**src/rtl/reg_dump_uart_if.sv**
```systemverilog
// Handshake and data bundle between a debug host and the register-dump UART.
// The host drives start and the live register view; the UART returns the serial line and status.
interface reg_dump_uart_if;
    logic        start;
    logic [31:0] dbg_regs [0:31];
    logic        tx;
    logic        busy;
    logic        done;

    modport master (output start, dbg_regs, input tx, busy, done);
    modport slave  (input start, dbg_regs, output tx, busy, done);
endinterface

```
**src/rtl/reg_dump_uart.sv**
```systemverilog
// Streams a snapshot of the 32-entry register file over an 8N1 UART as a
// 129-byte frame: SYNC_BYTE followed by x0..x31, each sent MSB-first.
module reg_dump_uart #(
    parameter int unsigned CLKS_PER_BIT = 434,
    parameter logic [7:0]  SYNC_BYTE    = 8'hA5
) (
    input  logic            clk,
    input  logic            reset,
    reg_dump_uart_if.slave  bus
);

    localparam int              CNT_W     = (CLKS_PER_BIT > 1) ? $clog2(CLKS_PER_BIT) : 1;
    localparam logic [CNT_W-1:0] CNT_LAST = CNT_W'(CLKS_PER_BIT - 1);
    localparam logic [7:0]      LAST_BYTE = 8'd128;

    typedef enum logic [1:0] {
        IDLE,
        START_BIT,
        DATA_BITS,
        STOP_BIT
    } state_t;

    state_t           r_state,    w_state_nxt;
    logic [CNT_W-1:0] r_clk_cnt,  w_clk_cnt_nxt;
    logic [2:0]       r_bit_idx,  w_bit_idx_nxt;
    logic [7:0]       r_byte_idx, w_byte_idx_nxt;
    logic             r_done,     w_done_nxt;
    logic [31:0]      r_snap [0:31];

    logic             w_accept;
    logic             w_bit_end;
    logic [6:0]       w_payload_idx;
    logic [31:0]      w_cur_word;
    logic [7:0]       w_cur_byte;
    logic             w_tx;

    assign w_accept      = (r_state == IDLE) && bus.start;
    assign w_bit_end     = (r_clk_cnt == CNT_LAST);
    // Byte 0 is the header, so payload byte k lives at frame index k+1.
    assign w_payload_idx = 7'(r_byte_idx - 8'd1);
    assign w_cur_word    = (w_payload_idx[6:2] == 5'd0) ? 32'h0 : r_snap[w_payload_idx[6:2]];

    always_comb begin
        w_cur_byte = SYNC_BYTE;
        if (r_byte_idx != 8'd0) begin
            case (w_payload_idx[1:0])
                2'd0:    w_cur_byte = w_cur_word[31:24];
                2'd1:    w_cur_byte = w_cur_word[23:16];
                2'd2:    w_cur_byte = w_cur_word[15:8];
                default: w_cur_byte = w_cur_word[7:0];
            endcase
        end
    end

    // NOTE: snapshot storage carries no reset; its contents only matter after an accepted start reloads it.
    always_ff @(posedge clk) begin
        if (w_accept) begin
            r_snap <= bus.dbg_regs;
        end
    end

    // NOTE: sequential state uses non-blocking assignments so every register samples pre-edge values.
    always_ff @(posedge clk or negedge reset) begin
        if (!reset) begin
            r_state    <= IDLE;
            r_clk_cnt  <= '0;
            r_bit_idx  <= '0;
            r_byte_idx <= '0;
            r_done     <= 1'b0;
        end else begin
            r_state    <= w_state_nxt;
            r_clk_cnt  <= w_clk_cnt_nxt;
            r_bit_idx  <= w_bit_idx_nxt;
            r_byte_idx <= w_byte_idx_nxt;
            r_done     <= w_done_nxt;
        end
    end

    // NOTE: every output of this block gets a default first so no path can infer a latch.
    always_comb begin
        w_state_nxt    = r_state;
        w_clk_cnt_nxt  = w_bit_end ? '0 : r_clk_cnt + CNT_W'(1);
        w_bit_idx_nxt  = r_bit_idx;
        w_byte_idx_nxt = r_byte_idx;
        w_done_nxt     = 1'b0;
        w_tx           = 1'b1;

        case (r_state)
            IDLE: begin
                w_clk_cnt_nxt = '0;
                if (bus.start) begin
                    w_state_nxt    = START_BIT;
                    w_bit_idx_nxt  = '0;
                    w_byte_idx_nxt = '0;
                end
            end
            START_BIT: begin
                w_tx = 1'b0;
                if (w_bit_end) begin
                    w_state_nxt   = DATA_BITS;
                    w_bit_idx_nxt = '0;
                end
            end
            DATA_BITS: begin
                w_tx = w_cur_byte[r_bit_idx];
                if (w_bit_end) begin
                    if (r_bit_idx == 3'd7) begin
                        w_state_nxt = STOP_BIT;
                    end else begin
                        w_bit_idx_nxt = r_bit_idx + 3'd1;
                    end
                end
            end
            STOP_BIT: begin
                if (w_bit_end) begin
                    if (r_byte_idx < LAST_BYTE) begin
                        w_state_nxt    = START_BIT;
                        w_byte_idx_nxt = r_byte_idx + 8'd1;
                    end else begin
                        w_state_nxt    = IDLE;
                        w_byte_idx_nxt = '0;
                        w_done_nxt     = 1'b1;
                    end
                end
            end
            default: w_state_nxt = IDLE;
        endcase
    end

    assign bus.tx   = w_tx;
    assign bus.busy = (r_state != IDLE);
    assign bus.done = r_done;

endmodule

```
**src/flat_wrapper.sv**
```systemverilog
// flat-port wrapper written by rule: the top's interface ports become plain ports
module reg_dump_uart_flat 
#(
    parameter int unsigned CLKS_PER_BIT = 434,
    parameter logic [7:0]  SYNC_BYTE    = 8'hA5
)
  (clk, reset, bus_start, bus_dbg_regs, bus_tx, bus_busy, bus_done);
  reg_dump_uart_if bus_i ();
  input  logic clk;
  input  logic reset;
  input wire logic [$bits(bus_i.start)-1:0] bus_start;
  input wire logic [$bits(bus_i.dbg_regs)-1:0] bus_dbg_regs;
  output wire logic [$bits(bus_i.tx)-1:0] bus_tx;
  output wire logic [$bits(bus_i.busy)-1:0] bus_busy;
  output wire logic [$bits(bus_i.done)-1:0] bus_done;
  assign bus_i.start = bus_start;
  assign bus_i.dbg_regs = {>>{bus_dbg_regs}};
  assign bus_tx = bus_i.tx;
  assign bus_busy = bus_i.busy;
  assign bus_done = bus_i.done;
  reg_dump_uart #(.CLKS_PER_BIT(CLKS_PER_BIT), .SYNC_BYTE(SYNC_BYTE)) u_core (.clk(clk), .reset(reset), .bus(bus_i));
endmodule
```
**config.mk**
```make
export PLATFORM = ihp-sg13g2
export DESIGN_NAME = reg_dump_uart_flat
export DESIGN_NICKNAME = d
export VERILOG_FILES = /design/src/rtl/reg_dump_uart_if.sv /design/src/rtl/reg_dump_uart.sv /design/src/flat_wrapper.sv
export SDC_FILE = /design/constraint.sdc
export NUM_CORES = 1
export LEC_CHECK = 0
export ABC_AREA = 1
export BUFFER_PORTS_ARGS = -buffer_cell sg13g2_buf_4
export CELL_PAD_IN_SITES_DETAIL_PLACEMENT = 0
export CELL_PAD_IN_SITES_GLOBAL_PLACEMENT = 2
export CORE_UTILIZATION = 25
export DETAILED_ROUTE_END_ITERATION = 10
export PLACE_DENSITY_LB_ADDON = 0.2
export SLEW_MARGIN = 20
export SYNTH_ARGS = -nofsm -noshare
export SYNTH_HDL_FRONTEND = slang
export SYNTH_SLANG_ARGS = --single-unit
```
**constraint.sdc**
```tcl
create_clock -name clk -period 3.64 [get_ports clk]
set_input_delay 0.546 -clock clk [delete_from_list [all_inputs] [get_ports clk]]
set_output_delay 0.546 -clock clk [all_outputs]
set_load 0.03 [all_outputs]
```
Yosys cells after proc, flatten, opt, wreduce, memory -nomap -nowiden
Cells that the tools add are included.

word-level totals
  flip-flop bits (word level) = 1,047
  output and inout port bits = 3

cells by class
  $add $sub $neg = 4
  $lt $le $gt $ge = 3
  equality and inequality tests = 13
  mux-type cells = 30
  bitwise gates (word level) = 1
  reductions and logical operators = 11

operators by type and width
  cell                                                                count
  32-bit binary-select mux with 5-bit select                          1
  32-bit two-way mux                                                  3
  8-bit two-way mux                                                   4
  8-bit one-hot mux with 3 select lines                               1
  9-bit two-way mux                                                   2
  8-bit one-hot mux with 2 select lines                               1
  3-bit two-way mux                                                   4
  2-bit two-way mux                                                   5
  5-bit AND reduction                                                 2
  9-bit by 1-bit adder with 9-bit output, second input constant       1
  9-bit == test, second input constant                                1
  3-bit one-hot mux with 3 select lines                               1
  8-bit by 1-bit adder with 8-bit output, second input constant       1
  8-bit < comparator, second input constant                           1
  2-bit by 1-bit != test with 1-bit output, second input constant     4
  2-bit one-hot mux with 4 select lines                               1
  8-bit nonzero test                                                  1
  7-bit by 1-bit subtractor with 7-bit output, second input constant  1
  2-bit == test, second input constant                                3
  6-bit greater-or-equal comparator, second input constant            1
  5-bit inverter with 6-bit output                                    1
  5-bit zero test                                                     1
  1-bit two-way mux                                                   5
  2-bit by 1-bit == test with 1-bit output, second input constant     2
  other kinds (11)                                                    14

Logic depth before layout (Yosys ltp)
Gate-level depths: netlist (run 1).

  depth in word-level cells = 11
  gate-level depth with buffers = 26

Worst setup path after synthesis (run 1)
No wires, ideal clock.

  path type = flip-flop to output port
  start = register u_core.r_byte_idx[0]
  end = output bus_tx
  data arrival time = 1.841 ns
  setup slack = 1.253 ns
  cell stages (with the launch flop) = 25
  buffers on the path = 6
  cells stage by stage = dfrbpq_1 -> buf_8 -> nor2_2 -> buf_8 -> nand4_1 -> buf_4 -> or2_1 -> buf_4 -> xnor2_1 -> buf_4 -> inv_8 -> nor2_1 -> buf_4 -> nand3_1 -> nor2b_1 -> nand2_1 -> nand2_1 -> nor2b_1 -> nand2_1 -> nand3_1 -> nand2_2 -> nand2_2 -> nand2_2 -> nand3_1 -> nand2_1

on the way
  cells in the longest elaborated chain, start to end = 11
  elaborated cells between the ends (all ways) = 16
  those cells by class = add/sub (1); eq/ne (2); mux (9); bitwise (1); reduce/logical (3)

ends and longest elaborated chain
  element                                                 RTL line              RTL
  start: declaration                                      reg_dump_uart.sv:26   logic [7:0] r_byte_idx, w_byte_idx_nxt;
  start signal: assignment                                reg_dump_uart.sv:74   r_byte_idx <= w_byte_idx_nxt;
  7-bit by 1-bit subtractor with 7-bit output             reg_dump_uart.sv:40   assign w_payload_idx = 7'(r_byte_idx - 8'd1);
  5-bit inverter with 6-bit output (not written as such)  reg_dump_uart.sv:41   assign w_cur_word = (w_payload_idx[6:2] == 5'd0) ? 32'h0 : r_snap[w_payload_idx[6:2]];
  32-bit binary-select mux with 5-bit select              reg_dump_uart.sv:41
  32-bit two-way mux (not written as such) (2 in a row)   reg_dump_uart.sv:41
  32-bit two-way mux                                      reg_dump_uart.sv:41
  8-bit one-hot mux with 3 select lines                   reg_dump_uart.sv:46   case (w_payload_idx[1:0])
  8-bit two-way mux (*)                                   reg_dump_uart.sv:45   if (r_byte_idx != 8'd0) begin
  1-bit binary-select mux with 3-bit select (*)           reg_dump_uart.sv:105  w_tx = w_cur_byte[r_bit_idx];
  1-bit two-way mux (not written as such) (*)             reg_dump_uart.sv:105
  1-bit one-hot mux with 2 select lines (*)               reg_dump_uart.sv:88   case (r_state)
  end: declaration                                        flat_wrapper.sv:13    output wire logic [$bits(bus_i.tx)-1:0] bus_tx;

Every way passes the cells marked *; elsewhere a longest branch is shown, timed or not. The select of a mux whose other input is x is not followed.

Worst setup path after layout (run 1)
  start = register u_core.r_byte_idx[1]
  end = output bus_tx

Same word-level chain as after synthesis.

==> reports/metrics.cfg, run 1 <==
[status]
outcome = finished with violations
violations = max-fanout violations

[power_and_ir_drop]
fin_total_pwr_uw = 57700
ir_drop_mv = 7.98
power.switching_uw = 17800
combPwrFrac = 0.368
clkPwrFrac = 0.195
p_per_area_nw_per_um2 = 458
internal_power_uw = 40000
p_leak_uw = 16.5
p_sw_frac = 0.308
seqPwrFrac = 0.437

[yosys]
synth_common_cells = 1047 x dfrbpq_1, 841 x mux2_1, 704 x nand3_1
synth_seq_area_share = 0.544
synth_top_area_share = 0.544
synth_area_um2 = 94300
synth_top_cell_by_area = dfrbpq_1
synth-seq-cells = 1047
yosysWarnings = 1
yosysMostFrequentCell = dfrbpq_1
post_synth_main_area_contributors = dfrbpq_1 54%, mux2_1 16%, nand3_1 6.8%, nand2b_1 3.9%, a21oi_1 3.6%
synthFlopType = dfrbpq_1
syn_inst = 4929
synthDistinctLibCells = 31
syn_area_per_cell_um2 = 19.1

[route]
routed_wirelength_um = 324000
post_drt_via_cell_ratio = 5.47
dr.pass1.iters = 5
vias = 40600
drc_errors = 0
postRouteAntennaNets = 0
drt_iter0_drc = 1994
wire_per_inst_um = 43.6

[worst_setup_path]
cp.required_ns = 3.09
worstSetupPathType = flip-flop to primary output
slowest_delay_ns = 0.44
cp-end-kind = primary output
critPathLaunchType = flip-flop
path_cells = nor2_2 -> nand4_1 -> buf_1 -> or2_1 -> xnor2_1 -> buf_4 -> inv_8 -> buf_1 -> nand3_1 -> nand3_1 -> nand3_1 -> nand2_1 -> nand2_1 -> nand3_1 -> nand2_2 -> nand2_2 -> nand2_2 -> nand3_1 -> nand2_1 -> buf_8 -> buf_16
critPathArrivalTime_ns = 3.09
crit_fanout = 8
cp_slowest_cell = nand3_1
path_common_cell = nand3_1

[global_route]
metal3_usage = 0.168
grt_use_total = 0.0969
gr-usage-metal4 = 0.000222
grt_pass1_wl_um = 433000
use_metal2 = 0.224
grt_max_degree = 17
antenna_found_initial = 8
busiest_layer = Metal2
grt_pass1_vias = 44800
gr-total-overflow = 0

[placement]
dp.cells = 7231
hpwl_um = 275000
portBuffers = 1029
place_congestion = 0.586

[die]
chipHeight_um = 649
fp.dieW_um = 649
io_pins = 1030
taps = 0
core_area_um2 = 376000
die_area_um2 = 422000
rows = 162
initial_core_util = 0.251

[cells_and_area]
antennaDiodeCount = 0
syn2layout_area_growth_pct = 33.7
multi_input_area_um2 = 36500
fill_cells = 24300
fin_cells = 7432
seq_area_um2 = 51300
drive_above_1_share = 0.201
nets = 8457

[clocking]
clkSinkCount = 1047
cts_buffer_depth = 4
cts_tree = built
cts_buffers = 180
path_clk_slew_ns = 0.03
clk_latency_ns = 0.45
htree_num_levels = 5
root_buffer = buf_16
hold_buffers = 0

[job]
cap_viol_max_count = 0

[timing]
max_freq_mhz = 275
setup_tns_ns = 0
period_share = 1.00
hold_viol = 0
tightest_slew_ns = 0.473
setup_viol = 0
drv_slew = 0
period_needed_ns = 3.64
drv_fanout = 1
rsz0062_at_grt = yes
relSlewSlack = 0.811
fin_skew_ns = 0.0165

[min_path]
min_path_type = input port to flip-flop

state kept, by name, indices dropped and copies added (netlist names):
signal	count
u_core.bus.done	1
u_core.r_byte_idx	8
u_core.r_clk_cnt	9
u_core.r_snap	1024
u_core.r_state	2
u_core.r_bit_idx	3
cells by family (layout without fill, tap and decap cells):
logic type	after synthesis	after routing	synth area share
flops	1047	1047	0.544
mux	841	841	0.162
buf+inv	599	2079	0.0715
other cells	1	1024	0.0000769
xor+xnor	2	2	0.000308
compound gates	578	578	0.0560
simple gates	1861	1861	0.167
path summary, 6_finish.rpt:
kind / from / to / slack [ns] / depth (start not counted)
min in group asynchronous: reset / u_core.r_clk_cnt[8] / 0.31 / 1
max in group asynchronous: reset / u_core.r_byte_idx[1] / 2.78 / 3
worst min register to register: u_core.r_snap[139] / u_core.r_snap[139] / 0.29 / 2
worst max-delay path: u_core.r_byte_idx[1] / bus_tx / 0.001 / 21
worst max register to register: u_core.r_state[1] / u_core.r_snap[483] / 1.44 / 9
worst min-delay path: bus_dbg_regs[764] / u_core.r_snap[764] / 0.27 / 3
cell usage in the layout (no fill, tap or decap), drive strengths merged:
cell	count
a21oi	385
dfrbpq	1047
nand3	704
nand4	6
tiehi	1024
nand2b	406
or2	1
o21ai	192
nor4	1
and2	1
mux2	841
nand2	418
nor2b	39
nor2	273
nor3	12
a22oi	1
buf	1856
inv	223
xnor2	2
through the flow:
step	worst slack, ns	cell area, µm²	util	hold WS, ns
global route	-0.432	126000	0.335	0.0629
finish	0.00117	126000	0.335	0.271
detailed placement	-0.0207	116000	0.310	0.284
floorplan	1.25	102000	-	0.260
global placement	-0.0285	116000	0.310	0.279
CTS	-0.234	126000	0.335	0.0753
per-layer routing:
metal,routed length [µm],part of all wire,vias up
Metal1,-,-,21600
Metal3,154000,0.48,375
Metal4,3260,0.010,4
Metal5,31,0.000096,-
Metal2,167000,0.51,18700
area by class of cell:
class,count,share of cell area
repair buffers,1673,0.169
tie cells,1024,0.0589
clock buffers,183,0.0658
clock inverters,1,0.0000432
multi-input cells,3282,0.289
flip-flops and latches,1047,0.407
inverters,222,0.0100
worst max-delay path, delay by kind of cell, from the launching register on:
family,cells,cell delay [ns]
AND/OR/NAND/NOR,14,1.64
flip-flops,1,0.20
buffers and inverters,6,0.68
XOR/XNOR,1,0.12
timing repair:
item	4_1_cts	5_1_grt
setup buffers	22	8
pin swaps	80	56
gates resized for setup	176	47
setup endpoints to repair	1	1
cloned	0	0
power by group through the flow:
stage,Clock [µW],Combinational (µW),Sequential [µW]
after global placement,0,20700,25400
after detailed placement,0,20700,25500
after CTS,11400,21700,25300
after floorplan,0,14200,24400
final,11200,21200,25200
after global routing,11900,23800,25700
Note: power is estimated with default switching activity, not from simulation.
==> run 2: changes to the inputs <==
--- a/config.mk
+++ b/config.mk
@@ -5,13 +5,13 @@
 export SDC_FILE = /design/constraint.sdc
 export NUM_CORES = 1
 export LEC_CHECK = 0
-export ABC_AREA = 1
 export BUFFER_PORTS_ARGS = -buffer_cell sg13g2_buf_4
 export CELL_PAD_IN_SITES_DETAIL_PLACEMENT = 0
 export CELL_PAD_IN_SITES_GLOBAL_PLACEMENT = 2
 export CORE_UTILIZATION = 25
 export DETAILED_ROUTE_END_ITERATION = 10
 export PLACE_DENSITY_LB_ADDON = 0.2
+export SETUP_SLACK_MARGIN = 0.05
 export SLEW_MARGIN = 20
 export SYNTH_ARGS = -nofsm -noshare
 export SYNTH_HDL_FRONTEND = slang
==> run 2 against run 1 <==
The flow finishes with violations (max-fanout violations, negative setup slack). Setup slack got worse by 0.13 ns. Sequential power fell by 38%. Largest power group unchanged. Routed wire length rose by 9.8%. Synthesized area rose by 0.56%. First-iteration DRC count fell by 6.1%. Cell area rose by 0.66%. Critical endpoint unchanged. Die area rose by 0.53%. Non-clock buffer count fell by 19.
==> reports/metrics.cfg, run 2 <==
[cells_and_area]
largest_reg_flops = 1024  ; unchanged
layout_commonest_cell = mux2_1  ; was buf_4
nets = 7673  ; was 8457
regMostFlops = u_core.r_snap  ; unchanged
layout_common_cells = 1131 x mux2_1, 1063 x buf_4, 1044 x dfrbpq_1, 1024 x tiehi, 440 x buf_1  ; was 1066 x buf_4, 1043 x dfrbpq_1, 1024 x tiehi, 841 x mux2_1, 704 x nand3_1
syn2layout_area_growth_pct = 33.8  ; was 33.7%
drive_above_1_share = 0.220  ; was 0.201
fin_cells = 6652  ; was 7432
top_regs = u_core.r_snap (1024), u_core.r_clk_cnt (9), u_core.r_byte_idx (8)  ; unchanged

[power_and_ir_drop]
clkPwrFrac = 0.410  ; was 0.195
ir_drop_mv = 10.8  ; was 7.98 mV
seqPwrFrac = 0.558  ; was 0.437
fin_total_pwr_uw = 27800  ; was 57700 µW
internal_power_uw = 23500  ; was 40000 µW
combPwrFrac = 0.032  ; was 0.368
p_leak_uw = 16.5  ; about the same
power.switching_uw = 4330  ; was 17800 µW
p_per_area_nw_per_um2 = 219  ; was 458 nW/µm²
p_sw_frac = 0.155  ; was 0.308

[yosys]
synth_top_area_share = 0.541  ; was 0.544
synthDistinctLibCells = 38  ; was 31
synth_seq_area_share = 0.541  ; was 0.544
yosysWarnings = 1  ; unchanged
syn_area_per_cell_um2 = 22.8  ; was 19.1 µm²
synth-seq-cells = 1047  ; unchanged
synth_common_cells = 1132 x mux2_1, 1047 x dfrbpq_1, 197 x o21ai_1  ; was 1047 x dfrbpq_1, 841 x mux2_1, 704 x nand3_1
syn_inst = 4152  ; was 4929
synthFlopType = dfrbpq_1  ; unchanged
synth_area_um2 = 94900  ; was 94300 µm²
yosysMostFrequentCell = mux2_1  ; was dfrbpq_1
synth_top_cell_by_area = dfrbpq_1  ; unchanged
post_synth_main_area_contributors = dfrbpq_1 54%, mux2_1 22%, mux4_1 4.9%, o21ai_1 1.9%, a21oi_1 1.6%  ; was dfrbpq_1 54%, mux2_1 16%, nand3_1 6.8%, nand2b_1 3.9%, a21oi_1 3.6%

[min_path]
min_path_type = input port to flip-flop  ; unchanged
hold_depth = 3  ; unchanged
hold_start = bus_dbg_regs[500]  ; was bus_dbg_regs[764]
min_to = u_core.r_snap[500]  ; was u_core.r_snap[764]

[clocking]
path_clk_slew_ns = 0.03  ; about the same
cts_buffers = 181  ; was 180
htree_num_levels = 5  ; unchanged
cts_buffer_depth = 4  ; unchanged
root_buffer = buf_16  ; unchanged
cts_tree = built  ; unchanged
clkSinkCount = 1047  ; unchanged
clk_latency_ns = 0.46  ; was 0.45 ns

[global_route]
busiest_layer = Metal2  ; unchanged
antenna_found_initial = 7  ; was 8
use_metal2 = 0.224  ; about the same
grt_pass1_vias = 43100  ; was 44800
gr-total-overflow = 0  ; unchanged
grt_use_total = 0.105  ; was 0.0969
metal3_usage = 0.196  ; was 0.168
grt_pass1_wl_um = 460000  ; was 433000 µm
grt_max_degree = 17  ; unchanged
gr-usage-metal4 = 0.00184  ; was 0.000222

[placement]
hpwl_um = 304000  ; was 275000 µm
place_congestion = 0.588  ; was 0.586
portBuffers = 1029  ; unchanged
dp.cells = 6410  ; was 7231

[worst_setup_path]
reg2reg_depth = 8  ; was 9
worstReg2RegEnd = u_core.r_snap[594]  ; was u_core.r_snap[483]
critPathLaunchType = flip-flop  ; unchanged
cp.required_ns = 3.09  ; about the same
cp-end-kind = primary output  ; unchanged
r2r_start = u_core.r_state[1]  ; unchanged
worstSetupPathType = flip-flop to primary output  ; unchanged
critPathArrivalTime_ns = 3.22  ; was 3.09 ns
crit_fanout = 7  ; was 8
rrSetupSlack_ns = 1.23  ; was 1.44 ns

[timing]
tightest_slew_ns = 0.586  ; was 0.473 ns
drv_fanout = 1  ; unchanged
setup_tns_ns = -0.126  ; was 0 ns
rsz0062_at_grt = yes  ; unchanged
period_needed_ns = 3.77  ; was 3.64 ns
fin_skew_ns = 0.0218  ; was 0.0165 ns
period_share = 1.03  ; was 1.00
hold_viol = 0  ; unchanged
final.setup.worst_slack_ns = -0.126  ; was 0.00117 ns
drv_slew = 0  ; unchanged
setup_viol = 1  ; was 0
relSlewSlack = 0.766  ; was 0.811
max_freq_mhz = 266  ; was 275 MHz

[status]
outcome = finished with violations  ; unchanged
violations = max-fanout violations, negative setup slack  ; was max-fanout violations

[route]
drc_errors = 0  ; unchanged
drt_iter0_drc = 1873  ; was 1994
routed_wirelength_um = 355000  ; was 324000 µm
post_drt_via_cell_ratio = 5.87  ; was 5.47
vias = 39000  ; was 40600
dr.pass1.iters = 7  ; was 5
wire_per_inst_um = 53.4  ; was 43.6 µm
postRouteAntennaNets = 0  ; unchanged

[die]
core_area_um2 = 377000  ; was 376000 µm²
chipHeight_um = 651  ; was 649 µm
initial_core_util = 0.252  ; was 0.251
fp.dieW_um = 651  ; was 649 µm
die_area_um2 = 424000  ; was 422000 µm²
rows = 162  ; unchanged
io_pins = 1030  ; unchanged
taps = 0  ; unchanged

[job]
cap_viol_max_count = 0  ; unchanged

==> run 2: cells by family (layout without fill, tap and decap cells) <==
logic type	Yosys count	after routing	synth area share
buf+inv	410	1886	0.0507
other cells	1	1025	0.0000765
mux	1253	1253	0.265
xor+xnor	14	14	0.00214
simple gates	915	915	0.0868
compound gates	512	512	0.0544
flops	1047	1047	0.541
==> run 2: worst max-delay path by stage <==
stage | from | end | slack (ns)
2_1_floorplan | u_core.r_byte_idx[1] | bus_tx | 1.31
5_1_grt | u_core.r_byte_idx[0] | bus_tx | -0.42
6_report | u_core.r_byte_idx[0] | bus_tx | -0.13
3_5_place_dp | u_core.r_byte_idx[0] | bus_tx | -0.14
3_3_place_gp | u_core.r_byte_idx[0] | bus_tx | -0.13
4_1_cts | u_core.r_byte_idx[3] | bus_tx | -0.29
==> run 2: what timing repair did <==
action,in CTS,in global routing
hold buffers,0,0
resized for setup,122,20
pin swaps,38,19
endpoints found under the setup margin,1,1
setup buffers,34,19
cloned,0,0
==> run 2: final cells by class <==
class	instances	area [µm²]
fillers	23900	250000
flip-flops and latches	1047	51300
multi-input cells	2694	38900
repair buffers	1654	20600
clock buffers	186	8440
tie cells	1024	7430
inverters	44	245
clock inverters	2	14.5
diodes	1	5.44
==> run 2: worst max-delay path, stage by stage, from the launching register on <==
cell	delay (ns)
dfrbpq_2	0.20
nor4_2	0.22
xnor2_1	0.16
buf_8	0.15
buf_1	0.11
buf_8	0.10
buf_4	0.12
mux4_1	0.29
nand2b_1	0.14
a221oi_1	0.36
a21oi_2	0.19
a221oi_1	0.17
nand3b_1	0.13
a22oi_1	0.25
buf_4	0.16
==> run 2: power by group through the flow <==
stage / registers (µW) / clock network [µW] / logic (µW)
after CTS: 15500 / 11500 / 875
after global routing: 15500 / 11900 / 950
final: 15500 / 11400 / 878
after global placement: 15700 / 0 / 875
after floorplan: 15700 / 0 / 104
after detailed placement: 15700 / 0 / 873
==> run 2: routing by layer <==
layer,vias up,routed length [µm]
Metal1,20100,-
Metal2,18300,167000
Metal3,635,182000
Metal4,9,6550
Metal5,-,299
==> run 2: stage by stage <==
stage	area, µm²	hold WS [ns]	util	setup slack [ns]
6_report	127000	0.260	0.337	-0.126
3_3_place_gp	117000	0.304	0.311	-0.127
4_1_cts	127000	0.0953	0.336	-0.293
2_1_floorplan	102000	0.278	-	1.31
5_1_grt	127000	0.113	0.337	-0.420
3_5_place_dp	117000	0.308	0.311	-0.138
==> run 3: changes to the inputs <==
--- a/config.mk
+++ b/config.mk
@@ -8,6 +8,7 @@
 export BUFFER_PORTS_ARGS = -buffer_cell sg13g2_buf_4
 export CELL_PAD_IN_SITES_DETAIL_PLACEMENT = 0
 export CELL_PAD_IN_SITES_GLOBAL_PLACEMENT = 2
+export CORE_MARGIN = 35
 export CORE_UTILIZATION = 25
 export DETAILED_ROUTE_END_ITERATION = 10
 export PLACE_DENSITY_LB_ADDON = 0.2
==> run 3 against run 2 <==
The run still ends with max-fanout violations, negative setup slack unresolved. Setup slack better by 0.050 ns. Clock skew fell by 0.0088 ns. Highest routed layer unchanged. Cell area barely moved. Flip-flop and latch count is the same. Clock power is essentially flat. Combinational power down 2.7%. Utilization barely moved. Routed wire length up 4.9%. Non-clock buffer count fell by 19. Critical path type unchanged. Cell count is 0.36% lower.
==> reports/metrics.cfg, run 3 (synthesis results as in run 2) <==
[timing]
period_share = 1.02  ; was 1.03
final.setup.worst_slack_ns = -0.0762  ; was -0.126 ns
drv_fanout = 1  ; unchanged
setup_viol = 1  ; unchanged
hold_viol = 0  ; unchanged
rsz0062_at_grt = yes  ; unchanged
tightest_slew_ns = 0.477  ; was 0.586 ns
period_needed_ns = 3.72  ; was 3.77 ns
relSlewSlack = 0.810  ; was 0.766
hold-worst-slack_ns = 0.252  ; was 0.260 ns
fin_skew_ns = 0.0130  ; was 0.0218 ns
drv_slew = 0  ; unchanged
max_freq_mhz = 269  ; was 266 MHz

[cells_and_area]
top_regs = u_core.r_snap (1024), u_core.r_clk_cnt (9), u_core.r_byte_idx (8)  ; unchanged
regMostFlops = u_core.r_snap  ; unchanged
drive_above_1_share = 0.225  ; was 0.220
syn2layout_area_growth_pct = 33.8  ; about the same
antennaDiodeCount = 0  ; was 1
layout_commonest_cell = mux2_1  ; unchanged
nets = 7653  ; was 7673
largest_reg_flops = 1024  ; unchanged
layout_common_cells = 1129 x mux2_1, 1067 x buf_4, 1043 x dfrbpq_1, 1024 x tiehi, 394 x buf_1  ; was 1131 x mux2_1, 1063 x buf_4, 1044 x dfrbpq_1, 1024 x tiehi, 440 x buf_1

[clocking]
cts_buffer_depth = 4  ; unchanged
cts_tree = built  ; unchanged
path_clk_slew_ns = 0.03  ; about the same
clk_latency_ns = 0.44  ; was 0.46 ns
root_buffer = buf_16  ; unchanged
htree_num_levels = 5  ; unchanged
clkSinkCount = 1047  ; unchanged
cts_buffers = 180  ; was 181

[power_and_ir_drop]
p_per_area_nw_per_um2 = 218  ; was 219 nW/µm²
p_sw_frac = 0.154  ; was 0.155
internal_power_uw = 23400  ; was 23500 µW
clkPwrFrac = 0.407  ; was 0.410
combPwrFrac = 0.031  ; was 0.032
power.switching_uw = 4270  ; was 4330 µW
seqPwrFrac = 0.562  ; was 0.558
p_leak_uw = 16.5  ; about the same
ir_drop_mv = 8.56  ; was 10.8 mV

[die]
initial_core_util = 0.252  ; about the same
chipHeight_um = 686  ; was 651 µm
core_area_um2 = 377000  ; about the same
io_pins = 1030  ; unchanged
die_area_um2 = 471000  ; was 424000 µm²
taps = 0  ; unchanged
fp.dieW_um = 686  ; was 651 µm
rows = 162  ; unchanged

[worst_setup_path]
cp_slowest_cell = a22oi_1  ; was a221oi_1
path_cells = nor4_2 -> buf_2 -> xnor2_1 -> buf_8 -> buf_16 -> buf_1 -> buf_2 -> mux4_1 -> mux2_1 -> nand3_1 -> o21ai_1 -> o21ai_1 -> nand4_1 -> nand3_1 -> a22oi_1 -> buf_4  ; was nor4_2 -> xnor2_1 -> buf_8 -> buf_1 -> buf_8 -> buf_4 -> mux4_1 -> nand2b_1 -> a221oi_1 -> a21oi_2 -> a221oi_1 -> nand3b_1 -> a22oi_1 -> buf_4
critPathArrivalTime_ns = 3.17  ; was 3.22 ns
cp.required_ns = 3.09  ; about the same
crit_fanout = 8  ; was 7
worstSetupPathType = flip-flop to primary output  ; unchanged
worstPathBufferInverterCount = 6  ; was 5
cp_top_family = buffers and inverters  ; was compound AO/OA/AOI/OAI gates
critPathLaunchType = flip-flop  ; unchanged
slowest_delay_ns = 0.28  ; was 0.36 ns
cp-end-kind = primary output  ; unchanged

[min_path]
min_path_type = input port to flip-flop  ; unchanged

[placement]
detailedPlace.worstSlack_ns = -0.198  ; was -0.138 ns
portBuffers = 1029  ; unchanged
hpwl_um = 321000  ; was 304000 µm
place_congestion = 0.582  ; was 0.588

[route]
maxUsedRoutingLayer = Metal5  ; unchanged
wire_per_inst_um = 56.2  ; was 53.4 µm
dr.pass1.iters = 5  ; was 7
postRouteAntennaNets = 0  ; unchanged
routed_wirelength_um = 373000  ; was 355000 µm
wl_metal3_um = 192000  ; was 182000 µm
metal4_length_um = 4370  ; was 6550 µm
vias = 39100  ; was 39000
drc_errors = 0  ; unchanged
drt_iter0_drc = 1975  ; was 1873
wl_metal2_um = 176000  ; was 167000 µm
post_drt_via_cell_ratio = 5.90  ; was 5.87

[job]
cap_viol_max_count = 0  ; unchanged

[global_route]
grt_pass1_wl_um = 475000  ; was 460000 µm
grt_max_degree = 17  ; unchanged
grt_pass1_vias = 43100  ; about the same
antenna_found_initial = 6  ; was 7
grt_use_total = 0.0985  ; was 0.105
gr-total-overflow = 0  ; unchanged

[status]
outcome = finished with violations  ; unchanged
violations = max-fanout violations, negative setup slack  ; unchanged

==> run 3: area by class of cell <==
type	count	area [µm²]
clock inverters	1	5.44
fillers	24000	250000
tie cells	1024	7430
multi-input cells	2694	38900
repair buffers	1635	20700
clock buffers	183	8300
flip-flops and latches	1047	51300
inverters	44	252
==> run 3: power by group through the flow <==
stage	Combinational [µW]	Clock, µW	Sequential (µW)
after floorplan	104	0	15700
after global placement	846	0	15700
after detailed placement	849	0	15700
after CTS	851	11400	15500
after global routing	923	11800	15500
final	854	11300	15500
==> run 3: final timing paths <==
kind	start	slack, ns	to	depth (start not counted)
max	u_core.r_byte_idx[3]	-0.08	bus_tx	16
min	bus_dbg_regs[470]	0.25	u_core.r_snap[470]	3
max reg2reg	u_core.r_state[1]	1.21	u_core.r_snap[63]	8
min reg2reg	u_core.r_snap[528]	0.31	u_core.r_snap[528]	1
max in group asynchronous	reset	2.78	u_core.r_clk_cnt[7]	3
min in group asynchronous	reset	0.54	u_core.r_clk_cnt[4]	2
==> run 3: worst reg2reg max path: cells and delay by family, from the launching register on <==
kind          cells  stage delay, ns
flops             1            0.22
buf+inv           5            1.08
mux               1            0.20
simple gates      2            0.80
==> run 3: through the flow <==
step,utilization,instance area (µm²),setup TNS (ns),power (µW),instances
3_5_place_dp,0.311,117000,-0.198,16500,6399
3_3_place_gp,0.311,117000,-0.277,16500,6399
5_1_grt,0.337,127000,-0.416,28300,6628
4_1_cts,0.337,127000,-0.219,27800,6626
2_1_floorplan,-,102000,0,15800,5175
6_report,0.337,127000,-0.0762,27700,6628
==> run 3: what timing repair did <==
item / in CTS / in global routing
setup buffers: 44 / 2
pin swaps: 57 / 7
hold buffers: 0 / 0
resized for setup: 206 / 3
setup endpoints to repair: 1 / 1
cloned: 0 / 0
endpoints found under the hold margin: 0 / 0
==> run 3: layer usage <==
layer   track usage  up-vias
Metal1            -    20000
Metal2        0.208    18500
Metal3        0.186      564
Metal4     0.000343       16
Metal5            0        -
